--- src/rtl/vc_flit_fifo.sv ---
// Multi-VC flit FIFO: NUM_VC independent queues sharing one storage array addressed {vc, ptr}.
// Define VC_FLIT_FIFO_ERR_EN to enable sticky overflow/underflow flags; otherwise they are tied low.
module vc_flit_fifo #(
  parameter int DATA_WIDTH = 32,
  parameter int ADDR_WIDTH = 4,
  parameter int NUM_VC     = 2,
  parameter int VC_WIDTH   = 1,
  parameter int AF_MARGIN  = 2
) (
  input  logic                               clk,
  input  logic                               rst_n,
  input  logic                               wr_en,
  input  logic [VC_WIDTH-1:0]                wr_vc,
  input  logic [DATA_WIDTH-1:0]              din,
  input  logic                               rd_en,
  input  logic [VC_WIDTH-1:0]                rd_vc,
  output logic [DATA_WIDTH-1:0]              dout,
  output logic                               dout_valid,
  output logic [VC_WIDTH-1:0]                dout_vc,
  output logic [NUM_VC-1:0]                  empty,
  output logic [NUM_VC-1:0]                  full,
  output logic [NUM_VC-1:0]                  almost_full,
  output logic [NUM_VC*(ADDR_WIDTH+1)-1:0]   count,
  output logic                               ovf_err,
  output logic                               udf_err
);
  localparam int DEPTH  = 2**ADDR_WIDTH;
  localparam int CNT_W  = ADDR_WIDTH + 1;
  localparam int MEM_AW = VC_WIDTH + ADDR_WIDTH;
  localparam logic [CNT_W-1:0] DEPTH_C     = CNT_W'(DEPTH);
  localparam logic [31:0]      AF_MARGIN_C = 32'(AF_MARGIN);

  logic [DATA_WIDTH-1:0] mem [NUM_VC*DEPTH];

  logic [ADDR_WIDTH-1:0] wr_ptr_q [NUM_VC];
  logic [ADDR_WIDTH-1:0] wr_ptr_d [NUM_VC];
  logic [ADDR_WIDTH-1:0] rd_ptr_q [NUM_VC];
  logic [ADDR_WIDTH-1:0] rd_ptr_d [NUM_VC];
  logic [CNT_W-1:0]      count_q  [NUM_VC];
  logic [CNT_W-1:0]      count_d  [NUM_VC];

  logic [NUM_VC-1:0]     wr_hit;
  logic [NUM_VC-1:0]     rd_hit;
  logic                  wr_acc;
  logic                  rd_acc;
  logic [ADDR_WIDTH-1:0] wr_ptr_sel;
  logic [ADDR_WIDTH-1:0] rd_ptr_sel;
  logic [MEM_AW-1:0]     wr_addr;
  logic [MEM_AW-1:0]     rd_addr;

  logic [DATA_WIDTH-1:0] dout_q;
  logic                  dout_valid_q;
  logic                  dout_valid_d;
  logic [VC_WIDTH-1:0]   dout_vc_q;
  logic [VC_WIDTH-1:0]   dout_vc_d;

  // An out-of-range VC matches no lane, so it is rejected without extra checks.
  for (genvar gi = 0; gi < NUM_VC; gi++) begin : g_vc
    logic [CNT_W-1:0] free_entries;
    assign rd_hit[gi] = rd_en && (rd_vc == VC_WIDTH'(gi)) && (count_q[gi] != '0);
    assign wr_hit[gi] = wr_en && (wr_vc == VC_WIDTH'(gi)) &&
                        ((count_q[gi] != DEPTH_C) || rd_hit[gi]);
    assign free_entries    = DEPTH_C - count_q[gi];
    assign empty[gi]       = (count_q[gi] == '0);
    assign full[gi]        = (count_q[gi] == DEPTH_C);
    assign almost_full[gi] = (32'(free_entries) <= AF_MARGIN_C);
    assign count[gi*CNT_W +: CNT_W] = count_q[gi];
  end

  assign wr_acc = |wr_hit;
  assign rd_acc = |rd_hit;

  always_comb begin
    wr_ptr_sel = '0;
    rd_ptr_sel = '0;
    for (int i = 0; i < NUM_VC; i++) begin
      if (wr_vc == VC_WIDTH'(i)) wr_ptr_sel = wr_ptr_q[i];
      if (rd_vc == VC_WIDTH'(i)) rd_ptr_sel = rd_ptr_q[i];
    end
  end

  assign wr_addr = {wr_vc, wr_ptr_sel};
  assign rd_addr = {rd_vc, rd_ptr_sel};

  // Pointers wrap naturally at DEPTH; a simultaneous read and write leaves count unchanged.
  always_comb begin
    for (int i = 0; i < NUM_VC; i++) begin
      wr_ptr_d[i] = wr_ptr_q[i] + ADDR_WIDTH'(wr_hit[i]);
      rd_ptr_d[i] = rd_ptr_q[i] + ADDR_WIDTH'(rd_hit[i]);
      count_d[i]  = count_q[i] + CNT_W'(wr_hit[i]) - CNT_W'(rd_hit[i]);
    end
  end

  always_comb begin
    dout_valid_d = rd_acc;
    dout_vc_d    = rd_acc ? rd_vc : dout_vc_q;
  end

  always_ff @(posedge clk) begin
    if (!rst_n) begin
      for (int i = 0; i < NUM_VC; i++) begin
        wr_ptr_q[i] <= '0;
        rd_ptr_q[i] <= '0;
        count_q[i]  <= '0;
      end
      dout_q       <= '0;
      dout_valid_q <= 1'b0;
      dout_vc_q    <= '0;
    end else begin
      for (int i = 0; i < NUM_VC; i++) begin
        wr_ptr_q[i] <= wr_ptr_d[i];
        rd_ptr_q[i] <= rd_ptr_d[i];
        count_q[i]  <= count_d[i];
      end
      dout_valid_q <= dout_valid_d;
      dout_vc_q    <= dout_vc_d;
      if (rd_acc) dout_q <= mem[rd_addr];
    end
  end

  // Storage is not reset; read-before-write when a full VC is read and written together.
  always_ff @(posedge clk) begin
    if (rst_n && wr_acc) mem[wr_addr] <= din;
  end

  assign dout       = dout_q;
  assign dout_valid = dout_valid_q;
  assign dout_vc    = dout_vc_q;

`ifdef VC_FLIT_FIFO_ERR_EN
  logic ovf_q;
  logic ovf_d;
  logic udf_q;
  logic udf_d;

  always_comb begin
    ovf_d = ovf_q | (wr_en & ~wr_acc);
    udf_d = udf_q | (rd_en & ~rd_acc);
  end

  always_ff @(posedge clk) begin
    if (!rst_n) begin
      ovf_q <= 1'b0;
      udf_q <= 1'b0;
    end else begin
      ovf_q <= ovf_d;
      udf_q <= udf_d;
    end
  end

  assign ovf_err = ovf_q;
  assign udf_err = udf_q;
`else
  assign ovf_err = 1'b0;
  assign udf_err = 1'b0;
`endif

endmodule

--- config.mk ---
export PLATFORM = ihp-sg13g2
export DESIGN_NAME = vc_flit_fifo
export DESIGN_NICKNAME = d
export VERILOG_FILES = /design/src/rtl/vc_flit_fifo.sv
export SDC_FILE = /design/constraint.sdc
export NUM_CORES = 1
export LEC_CHECK = 0
export BUFFER_PORTS_ARGS = -buffer_cell sg13g2_buf_2
export CAP_MARGIN = 20
export CORE_UTILIZATION = 50
export CTS_CLUSTER_DIAMETER = 40
export DETAILED_ROUTE_END_ITERATION = 7
export GPL_TIMING_DRIVEN = 0
export PLACE_DENSITY = 0.69
export SLEW_MARGIN = 20
export SYNTH_ARGS = -nofsm -noshare
export SYNTH_HDL_FRONTEND = slang
export SYNTH_SLANG_ARGS = --single-unit
--- constraint.sdc ---
create_clock -name clk -period 2.59 [get_ports clk]
set_clock_uncertainty 0.05 [all_clocks]
set_input_delay 0.518 -clock clk [delete_from_list [all_inputs] [get_ports clk]]
set_output_delay 0.518 -clock clk [all_outputs]
set_load 0.1 [all_outputs]
# Word level (Yosys, flattened, before mapping)
# Memory sizes are Yosys's and may differ from the RTL's. A register that Yosys moved wholly into a read port is not among the register bits.
# Index checks and enable logic that the tools add are counted.
[totals]
ff_bits = 2
latchBits = 0
mem_bits_rw = 1050
mem_bits_ro = 0
inputBits = 38
word_cells = 60
n_memories = 4
[mem_list]
columns = ["memory", "depth", "word_bits", "read_ports", "rd_clocked_by_memory_dff", "write_ports", "line_no", "text"]
rows = [
  ["mem", 32, 32, 1, 1, 1, "33", "logic [DATA_WIDTH-1:0] mem [NUM_VC*DEPTH];"],
  ["count_q", 2, 5, 2, 0, 2, "39", "logic [CNT_W-1:0] count_q [NUM_VC];"],
  ["rd_ptr_q", 2, 4, 2, 0, 2, "37", "logic [ADDR_WIDTH-1:0] rd_ptr_q [NUM_VC];"],
  ["wr_ptr_q", 2, 4, 2, 0, 2, "35", "logic [ADDR_WIDTH-1:0] wr_ptr_q [NUM_VC];"],
]
[op_classes]
n_addsub = 10
multipliers = 0
div = 0
n_lt_le_gt_ge = 2
eq_ne = 4
shifts = 0
muxes = 12
bitwise_logic = 8
reduce_logical = 18
[ops]
columns = ["op", "count"]
rows = [
  ["2-to-1 mux 4 bit", 6],
  ["adder 4 x 1 -> 4 bit", 4],
  ["adder 5 x 1 -> 5 bit", 2],
  ["== test 5 bit (second input constant)", 2],
  ["<= comparator 5 x 2 -> 1 bit (second input constant)", 2],
  ["logical NOT 5 bit", 2],
  ["2-to-1 mux 5 bit", 2],
  ["!= test 5 bit (second input constant)", 2],
  ["nonzero test 5 bit", 2],
  ["subtractor 5 x 1 -> 5 bit", 2],
  ["subtractor 5 bit (first input constant)", 2],
  ["logical AND 1 bit", 9],
  ["OR 1 bit", 6],
  ["2-to-1 mux 1 bit", 4],
  ["OR reduction 2 bit", 2],
  ["logical OR 1 bit", 2],
  ["NOT 1 bit", 2],
  ["logical NOT 1 bit", 1],
]

# Depth between registers and ports, before layout
# Gate-level depths: netlist of the first run.
[logic_depth]
depth_word = 9
depth_mapped = 12

# Worst setup path after synthesis of the first run
# No wires, ideal clock.
[synth_path]
path_type = "reg-to-output"
startpoint = "memory count_q[0][2] in the netlist's numbering"
endpoint = "output port almost_full[0]"
arrival_ps = 1644
slack_ps = 378
path_stages_with_launch = 6
path_buffers = 2
path_cell_list = "dfrbpq_1 -> buf_4 -> nor4_2 -> and2_1 -> buf_1 -> nand2b_1"
[synth_rtl]
columns = ["element", "line_no", "text"]
rows = [
  ["from (decl)", "39", ""],
  ["to (decl)", "22", "output logic [NUM_VC-1:0] almost_full,"],
]

# Worst setup path after layout of the first run
[layout_path]
startpoint = "input port rd_vc"
endpoint = "register dout_q[30] (netlist: dout[30]) (read register of mem)"
[layout_between]
elab_chain_len = 4
[layout_lines]
columns = ["element", "line_no", "text"]
rows = [
  ["from (decl)", "16", "input logic [VC_WIDTH-1:0] rd_vc,"],
  ["NOT 1 bit", "n/a", ""],
  ["logical AND 1 bit (2 in series)", "60", "assign rd_hit[gi] = rd_en && (rd_vc == VC_WIDTH'(gi)) && (count_q[gi] != '0);"],
  ["OR reduction 2 bit", "71", "assign rd_acc = |rd_hit;"],
  ["to (decl)", "51", "logic [DATA_WIDTH-1:0] dout_q;"],
]
# Parallel ways exist; a longest one is shown, timed or not.
# A chain may end at the register's enable or synchronous reset.

==> flow_metrics.env, run 1 <==
export IMPL_die_w_um=500.4
export IMPL_wl_per_cell_um=54.75
export IMPL_grt_usage_pct=21.26
export IMPL_area_delta_synth_final_pct=28.16
export IMPL_cts_max_path_buffers=4
export IMPL_grt_setup_unrepaired="false"
export IMPL_cp_required_ns=2.84
export IMPL_power_static_leakage_nw=5911
export IMPL_fin_crit_ns=2.770
export IMPL_rr_startpoint="rd_ptr_q[0][0]$_SDFF_PN0_"
export IMPL_post_dp_hpwl_mm=344.4
export IMPL_yosysWarnings=1
export IMPL_gp_congestion=0.5921
export IMPL_rrSetupSlack_ns=-0.09
export IMPL_r2r_cells=12
export IMPL_initial_core_util_pct=50.49
export IMPL_crit_type="in -> reg"
export IMPL_cts_sinks=1084
export IMPL_ant_nets=0
export IMPL_tap_cells=0
export IMPL_status="finished with violations"
export IMPL_crit_top_cell="buf_4"
export IMPL_avgSynthCellArea_um2=19.28
export IMPL_final_common_cell="mux2_1"
export IMPL_cp_arrival_ns=3.02
export IMPL_layout_common_cells="1144 x mux2_1, 1084 x dfrbpq_1, 1084 x tiehi"
export IMPL_tritoncts="done"
export IMPL_wl_mm=425.2
export IMPL_yosysSeqAreaShare_pct=49.04
export IMPL_drive_gt1_share_pct=14.82
export IMPL_viasPerCell=7.174
export IMPL_io_buffer_count=52
export IMPL_synth_top_area_cell="dfrbpq_1"
export IMPL_drv_cap=0
export IMPL_path_cells="buf_8 -> buf_4 -> buf_4 -> buf_8 -> buf_4 -> buf_4 -> buf_4 -> buf_4 -> buf_4 -> mux2_1 -> a221oi_1 -> a221oi_1 -> nand3b_1 -> a21oi_1"
export IMPL_clock_latency_ns=0.43
export IMPL_final_fill_count=9920
export IMPL_clkPwrFrac_pct=48.6
export IMPL_slew_violations=0
export IMPL_violations="fanout limit, setup timing"
export IMPL_drt_iter0_drc=6860
export IMPL_stdcell_count=7766
export IMPL_grt_max_degree=17
export IMPL_hold_violations=0
export IMPL_syn_instance_count=5617
export IMPL_ys_ff_latch=1084
export IMPL_r2r_end="dout[24]$_SDFFE_PN0P_"
export IMPL_cp_max_fo=8
export IMPL_tns_ns=-1.100
export IMPL_p_int_mw=46.49
export IMPL_cts_max_level=6
export IMPL_drc=0
export IMPL_die_area_um2=250400
export IMPL_fin_ws_ns=-0.1801
export IMPL_critPathCapture="dout[30]$_SDFFE_PN0P_"
export IMPL_row_count=122
export IMPL_slowest_stage="a221oi_1"
export IMPL_synth_area_leaders="dfrbpq_1 49%, mux2_1 19%, o21ai_1 4.3%"
export IMPL_synth_area_um2=108300
export IMPL_first_global_vias=51503
export IMPL_max_stage_delay_ns=0.75
export IMPL_p_sw_mw=12.32
export IMPL_hp_class="reg -> reg"
export IMPL_cp_end_kind="flop"
export IMPL_grt_remaining_overflow=0
export IMPL_fmax_mhz=361.0
export IMPL_drv_fanout=1
export IMPL_cts_made_buffers=330
export IMPL_relSlewSlack_pct=62.95
export IMPL_p_seq_share_pct=41.6
export IMPL_grt_pass1_wl_mm=549.7
export IMPL_setup_worst_path_start_class="input pin"
export IMPL_vias=55712
export IMPL_cts_root_buf="buf_16"
export IMPL_path_clk_slew_ns=0.02
export IMPL_ioPinCount=90
export IMPL_ys_types=37
export IMPL_dp_slack_ns=-1.701
export IMPL_setup_viol=14
export IMPL_ir_drop_mv=11.28
export IMPL_place_inst=7260
export IMPL_dieHeight_um=500.4
export IMPL_switching_share_pct=20.94
export IMPL_finalNetCount=7631
export IMPL_firstDrtPassIters=6
export IMPL_design_core_area_um2=214500
export IMPL_tightest_slew_ns=0.9289
export IMPL_power_density_nw_per_um2=423.7
export IMPL_timing_final_crit_share_pct=107.0
export IMPL_synth_top_area_share_pct=49.04
export IMPL_antenna_found_initial=5
export IMPL_share_comb_of_total_power_pct=9.8
export IMPL_startpoint="rd_vc"
-- worst min-delay path by stage --
stage	startpoint	to	slack, ns	cells after the start
floorplan	mem[31][13]$_DFFE_PP_	mem[31][13]$_DFFE_PP_	0.25	1
global placement	dout_vc$_SDFFE_PN0P_	dout_vc$_SDFFE_PN0P_	0.24	2
detailed placement	dout_vc$_SDFFE_PN0P_	dout_vc$_SDFFE_PN0P_	0.26	2
CTS	din[14]	mem[2][14]$_DFFE_PP_	0.19	2
global route	din[26]	mem[2][26]$_DFFE_PP_	0.20	2
finish	dout_vc$_SDFFE_PN0P_	dout_vc$_SDFFE_PN0P_	0.26	2
-- per-layer routing --
layer | track usage, % | wire [µm]
Metal2 | 41.49 | 156700
Metal3 | 34.93 | 187800
Metal4 | 7.168 | 63780
Metal5 | 2.327 | 16850
-- sequential cells by signal, summed over array words and instances (netlist names) --
name	count
mem	1024
dout	32
count_q	10
rd_ptr_q	8
wr_ptr_q	8
dout_valid	1
dout_vc	1
-- final cells by class --
class / count / area, µm² / share of cell area, %
Inverter: 159 / 865.5 / 0.6235
Clock buffer: 380 / 16560 / 11.93
Timing Repair Buffer: 560 / 4921 / 3.545
Tie cell: 1086 / 7882 / 5.678
Antenna cell: 5 / 27.22 / 0.01961
Clock inverter: 120 / 854.6 / 0.6157
Sequential cell: 1084 / 53100 / 38.26
Buffer: 659 / 8642 / 6.226
Multi-Input combinational cell: 3713 / 45950 / 33.10
-- through the flow --
step                      utilization (%)  cell area (µm²)  hold slack [ns]  power [mW]
after floorplan                         -           116200           0.2466       27.78
after global placement              54.38           116600           0.2438       29.44
after detailed placement            56.10           120300           0.2550       29.94
after CTS                           64.53           138400           0.1902       58.14
after global routing                64.71           138800           0.2015       59.53
final                               64.71           138800           0.2572       58.81
-- power groups by stage --
stage	registers [mW]	clock network, mW	logic (mW)
finish	24.4	28.6	5.78
global route	24.5	29.1	5.96
CTS	24.4	28.3	5.46
detailed placement	24.6	0	5.37
global placement	24.5	0	4.91
floorplan	24.9	0	2.92
-- Yosys cell counts (all sizes together) --
cell type,count
inv,159
o21ai,519
tielo,1
nand4,22
nor4,31
a221oi,172
nor3,65
buf,659
xnor2,16
a21oi,322
nand2b,200
mux4,8
and2,83
nor2b,53
tiehi,1
and4,2
nand3b,42
nand2,144
or3,25
or2,298
dfrbpq,1084
mux2,1144
and3,8
a21o,30
a22oi,211
nand3,120
xor2,11
nor2,187
-- logic make-up (layout without fill, tap and decap cells) --
family | after synthesis | in the layout | synth area share, %
simple gates | 1280 | 1280 | 10.67
compound gates | 1254 | 1254 | 11.82
mux | 1152 | 1152 | 19.45
flops | 1084 | 1084 | 49.04
buf+inv | 818 | 1878 | 8.655
xor+xnor | 27 | 27 | 0.3619
other cells | 2 | 1091 | 0.01340
-- worst max-delay path, delay by kind of cell --
kind,cells,cell delay [ns]
compound gates,3,0.92
buf+inv,9,1.17
mux,1,0.15
simple gates,1,0.24
-- what timing repair did --
action	4_1_cts	5_1_grt
endpoints found under the hold margin	0	0
setup buffers	1	0
resized for setup	208	91
hold buffers	0	0
pin swaps	18	28
setup endpoints to repair	438	58
Note: power is estimated with default switching activity, not from simulation.
==> run 2: changes to the inputs <==
Settings changed: ABC_AREA set to 1, SETUP_SLACK_MARGIN set to 0.5.
==> flow_metrics.env, run 2 <==
export IMPL_final_common_cell="nand3_1"
export IMPL_crit_type="in -> reg"
export IMPL_drt_iter0_drc=7010
export IMPL_cp_end_kind="flop"
export IMPL_ys_types=28
export IMPL_die_w_um=502.6
export IMPL_cts_max_level=6
export IMPL_synth_area_um2=109300
export IMPL_hold_violations=0
export IMPL_grt_pass1_wl_mm=543.6
export IMPL_first_global_vias=55811
export IMPL_place_area_um2=122100
export IMPL_cp_arrival_ns=2.52
export IMPL_wl_per_cell_um=45.65
export IMPL_firstDrtPassIters=6
export IMPL_ir_drop_mv=20.94
export IMPL_power_density_nw_per_um2=408.8
export IMPL_die_area_um2=252600
export IMPL_yosys_most_used_dff="dfrbpq_1"
export IMPL_setup_worst_path_start_class="input pin"
export IMPL_viasPerCell=6.650
export IMPL_wl_mm=411.8
export IMPL_grt_max_degree=17
export IMPL_drive_gt1_share_pct=24.83
export IMPL_grt_remaining_overflow=0
export IMPL_violations="fanout limit"
export IMPL_antenna_found_initial=3
export IMPL_timing_final_crit_share_pct=87.65
export IMPL_path_clk_slew_ns=0.02
export IMPL_place_inst=8456
export IMPL_avgSynthCellArea_um2=16.29
export IMPL_slew_violations=0
export IMPL_synth_top_area_share_pct=48.58
export IMPL_design_core_area_um2=217100
export IMPL_finalPower_mw=58.88
export IMPL_largest_reg_flops=1024
export IMPL_yosysWarnings=1
export IMPL_hp_class="reg -> reg"
export IMPL_utilization_pct=66.32
export IMPL_gp_congestion=0.5774
export IMPL_relSlewSlack_pct=76.87
export IMPL_area_delta_synth_final_pct=31.75
export IMPL_cts_sinks=1084
export IMPL_clkPwrFrac_pct=48.3
export IMPL_cts_root_buf="buf_16"
export IMPL_fin_crit_ns=2.270
export IMPL_row_count=123
export IMPL_diodes=0
export IMPL_fmax_mhz=440.5
export IMPL_grt_setup_unrepaired="true"
export IMPL_ys_top_cells_by_count="1504 x nand3_1, 1172 x nand2_1, 1084 x dfrbpq_1, 752 x nand2_2, 677 x o21ai_1"
export IMPL_setup_viol=0
export IMPL_finalHoldWorstSlack_ns=0.2308
export IMPL_vias=59991
export IMPL_tritoncts="done"
export IMPL_initial_core_util_pct=50.34
export IMPL_ys_ff_latch=1084
export IMPL_design_area_um2=144000
export IMPL_post_dp_hpwl_mm=333.3
export IMPL_yosysMostFrequentCell="nand3_1"
export IMPL_clock_latency_ns=0.44
export IMPL_ant_nets=0
export IMPL_synth_top_area_cell="dfrbpq_1"
export IMPL_tightest_slew_ns=0.5801
export IMPL_cp_max_fo=8
export IMPL_dieHeight_um=502.6
export IMPL_finalNetCount=8893
export IMPL_status="finished with violations"
export IMPL_share_comb_of_total_power_pct=10.2
export IMPL_grt_usage_pct=20.41
export IMPL_power_static_leakage_nw=5861
export IMPL_io_buffer_count=52
export IMPL_stdcell_count=9021
export IMPL_drv_fanout=1
export IMPL_switching_share_pct=21.11
export IMPL_ioPinCount=90
export IMPL_syn_instance_count=6710
export IMPL_drc=0
export IMPL_yosysSeqAreaShare_pct=48.58
export IMPL_cts_max_path_buffers=4
export IMPL_synth_area_leaders="dfrbpq_1 49%, nand3_1 12%, nand2_1 7.8%"
export IMPL_p_int_mw=46.44
export IMPL_layout_common_cells="1504 x nand3_1, 1116 x nand2_1, 1084 x tiehi"
export IMPL_tap_cells=0
export IMPL_cts_made_buffers=319
export IMPL_regMostFlops="mem"
export IMPL_p_sw_mw=12.43
export IMPL_cp_required_ns=2.84
export IMPL_final_fill_count=10269
export IMPL_p_seq_share_pct=41.5
export IMPL_drv_cap=0
[run 2: cells by family after synthesis]
logic type             share of synthesized area (%)
other                                        0.01328
XOR/XNOR                                     0.09295
AO/OA/AOI/OAI                                  5.805
buffers and inverters                          11.81
flip-flops                                     48.58
AND/OR/NAND/NOR                                33.70
[run 2: final cells by class]
class,count,area (µm²),share of cell area [%]
Clock inverter,107,736.6,0.5115
Timing Repair Buffer,740,8686,6.031
Sequential cell,1084,53120,36.89
Inverter,130,725.8,0.5040
Clock buffer,380,16560,11.50
Tie cell,1086,7882,5.473
Buffer,711,12660,8.794
Multi-Input combinational cell,4783,43630,30.30
[run 2: path summary, 6_finish.rpt]
| check | from | end | slack, ns | cells past startpoint |
|---|---|---|---|---|
| setup / recovery | rd_vc | dout[10]$_SDFFE_PN0P_ | 0.32 | 9 |
| hold / removal | mem[28][2]$_DFFE_PP_ | mem[28][2]$_DFFE_PP_ | 0.23 | 2 |
| setup reg to reg | count_q[0][1]$_SDFF_PN0_ | count_q[0][3]$_SDFF_PN0_ | 0.43 | 26 |
| hold reg to reg | mem[28][2]$_DFFE_PP_ | mem[28][2]$_DFFE_PP_ | 0.23 | 2 |
[run 2: power by group through the flow]
stage / clock [mW] / combinational [mW] / sequential (mW)
2_1_floorplan: 0 / 2.71 / 25.0
6_report: 28.5 / 5.99 / 24.4
4_1_cts: 28.2 / 5.62 / 24.4
3_5_place_dp: 0 / 5.41 / 24.6
3_3_place_gp: 0 / 5.02 / 24.5
5_1_grt: 29.0 / 6.22 / 24.5
[run 2: stage by stage]
step / setup WS [ns] / TNS (ns)
6_report: 0.3197 / 0
5_1_grt: 0.3299 / 0
4_1_cts: 0.3711 / 0
3_5_place_dp: -1.034 / -220.88
3_3_place_gp: -0.3297 / -1.977
2_1_floorplan: 0.5634 / 0
[run 2: worst max-delay path, cell delays in order]
cell     delay, ns
buf_8         0.07
buf_1         0.19
buf_1         0.38
buf_1         0.25
buf_1         0.31
nand3_1       0.21
nand3_1       0.15
nand3_1       0.33
nand2_1       0.10
[run 2: timing repair]
action	4_1_cts	5_1_grt
pin swaps	56	128
setup endpoints to repair	965	847
hold buffers	0	0
resized for setup	451	376
setup buffers	37	41
[run 2: per-layer routing]
metal   wire (µm)  global-route usage, %
Metal2     164400                  42.97
Metal3     174700                  32.04
Metal4      65170                  7.222
Metal5       7576                 0.8505
==> run 3: changes to the inputs <==
Settings changed: CORE_UTILIZATION 50 to 45, PLACE_DENSITY 0.69 to 0.63.
Clock period 2.59 ns to 2.3 ns, I/O delays scaled along.
==> flow_metrics.env, run 3 (synthesis results as in run 2) <==
export IMPL_dr_wl_metal4_mm=52.28
export IMPL_row_count=130
export IMPL_regMostFlops="mem"
export IMPL_design_core_area_um2=242000
export IMPL_r2r_cells=13
export IMPL_drive_gt1_share_pct=30.88
export IMPL_setup_worst_path_start_class="flop"
export IMPL_grt_max_degree=17
export IMPL_antenna_found_initial=5
export IMPL_clock_latency_ns=0.44
export IMPL_crit_top_cell="nand3_1"
export IMPL_holdBufCountCts=0
export IMPL_status="finished with violations"
export IMPL_drc=0
export IMPL_path_clk_slew_ns=0.02
export IMPL_dieHeight_um=527.9
export IMPL_cp_max_fo=8
export IMPL_slew_violations=0
export IMPL_finalNetCount=8905
export IMPL_relSlewSlack_pct=74.01
export IMPL_crit_type="reg -> reg"
export IMPL_drv_cap=0
export IMPL_gp_congestion=0.5614
export IMPL_tap_cells=0
export IMPL_layout_common_cells="1504 x nand3_1, 1355 x nand2_2, 1084 x tiehi"
export IMPL_power_static_leakage_nw=7125
export IMPL_cp_end_kind="flop"
export IMPL_grt_remaining_overflow=0
export IMPL_area_delta_synth_final_pct=37.11
export IMPL_fin_crit_ns=2.201
export IMPL_setup_viol=0
export IMPL_drv_fanout=1
export IMPL_wl_mm=419.1
export IMPL_finalHoldWorstSlack_ns=0.2261
export IMPL_cts_max_path_buffers=4
export IMPL_initial_core_util_pct=45.17
export IMPL_grt_setup_unrepaired="true"
export IMPL_io_buffer_count=52
export IMPL_ioPinCount=90
export IMPL_post_dp_hpwl_mm=339.4
export IMPL_place_inst=8456
export IMPL_path_cells="nand2_2 -> buf_8 -> nand2_2 -> buf_8 -> buf_4 -> buf_2 -> buf_4 -> nand3_1 -> nand3_1 -> nand3_1 -> nand3_1 -> nor2b_2 -> nor2_1"
export IMPL_dp_slack_ns=-1.153
export IMPL_wl_per_cell_um=46.15
export IMPL_utilization_pct=61.93
export IMPL_cts_sinks=1084
export IMPL_final_common_cell="nand3_1"
export IMPL_finalPower_mw=70.65
export IMPL_stdcell_count=9081
export IMPL_place_area_um2=125900
export IMPL_timing_final_crit_share_pct=95.69
export IMPL_cp_arrival_ns=2.47
export IMPL_route_metal3_wl_mm=178.6
export IMPL_die_w_um=527.9
export IMPL_firstDrtPassIters=5
export IMPL_ant_nets=0
export IMPL_cts_made_buffers=349
export IMPL_tritoncts="done"
export IMPL_rrSetupSlack_ns=0.1
export IMPL_grt_pass1_wl_mm=551.5
export IMPL_hold_violations=0
export IMPL_vias=58950
export IMPL_hold_depth=3
export IMPL_tightest_slew_ns=0.6517
export IMPL_cts_root_buf="buf_16"
export IMPL_fmax_mhz=454.4
export IMPL_cts_max_level=6
export IMPL_die_area_um2=278600
export IMPL_power_density_nw_per_um2=471.4
export IMPL_largest_reg_flops=1024
export IMPL_hp_class="in -> reg"
export IMPL_fin_ws_ns=0.09916
export IMPL_drt_metal2_wl_mm=181.2
export IMPL_viasPerCell=6.492
export IMPL_slowest_stage="nand3_1"
export IMPL_grt_usage_pct=18.84
export IMPL_first_global_vias=55346
export IMPL_drt_iter0_drc=6348
export IMPL_topRoutingLayerUsed="Metal5"
export IMPL_ir_drop_mv=40.33
export IMPL_violations="fanout limit"
export IMPL_design_area_um2=149900
export IMPL_max_stage_delay_ns=0.32
export IMPL_cp_required_ns=2.57
export IMPL_tns_ns=0
run 3: cell count changes in the layout (fill, tap and decap cells not counted), moves of 5 or more:
cell      before   now
buf_1        522   558
buf_16       450   580
buf_2        345   306
buf_4        170   165
buf_8        344   259
dfrbpq_1    1075  1069
dfrbpq_2       9    15
inv_1        168   175
inv_4         13    22
nand2_1     1116   569
nand2_2      808  1355
nor3_1        14    19
nor3_2        14     9
run 3: repair_timing:
action / in CTS / in global routing
endpoints found under the setup margin: 1058 / 1036
pin swaps: 87 / 58
resized for setup: 583 / 164
setup buffers: 38 / 22
run 3: layout make-up:
| cell class | instances | area (µm²) |
|---|---|---|
| inverters | 130 | 733.0 |
| plain buffers | 711 | 14670 |
| multi-input cells | 4783 | 45580 |
| clock inverters | 126 | 887.2 |
| tie cells | 1086 | 7882 |
| clock buffers | 435 | 18880 |
| flip-flops and latches | 1084 | 53130 |
| repair buffers | 722 | 8090 |
| fillers | 12084 | 92130 |
| diodes | 4 | 21.77 |
run 3: report_power, final:
group | total [mW] | internal [mW] | switching [mW]
Clock | 36.0 | 26.4 | 9.57
Combinational | 7.05 | 2.18 | 4.86
Sequential | 27.6 | 27.1 | 0.533
run 3: path summary, 6_finish.rpt:
kind | startpoint | to
worst min-delay path | din[28] | mem[31][28]$_DFFE_PP_
worst max register to register | rd_ptr_q[0][0]$_SDFF_PN0_ | dout[23]$_SDFFE_PN0P_
worst max-delay path | rd_ptr_q[0][0]$_SDFF_PN0_ | dout[23]$_SDFFE_PN0P_
worst min register to register | mem[23][23]$_DFFE_PP_ | mem[23][23]$_DFFE_PP_
run 3: critical path: cells and delay by family (launching register included):
kind,cells,cell delay (ns)
buf+inv,5,0.74
flops,1,0.20
simple gates,8,1.06
run 3: per-layer routing:
metal   track usage, %  up-vias
Metal5          0.7095        -
Metal4           5.079      303
Metal3           29.54     3750
Metal2           41.43    28340
Metal1               -    26557
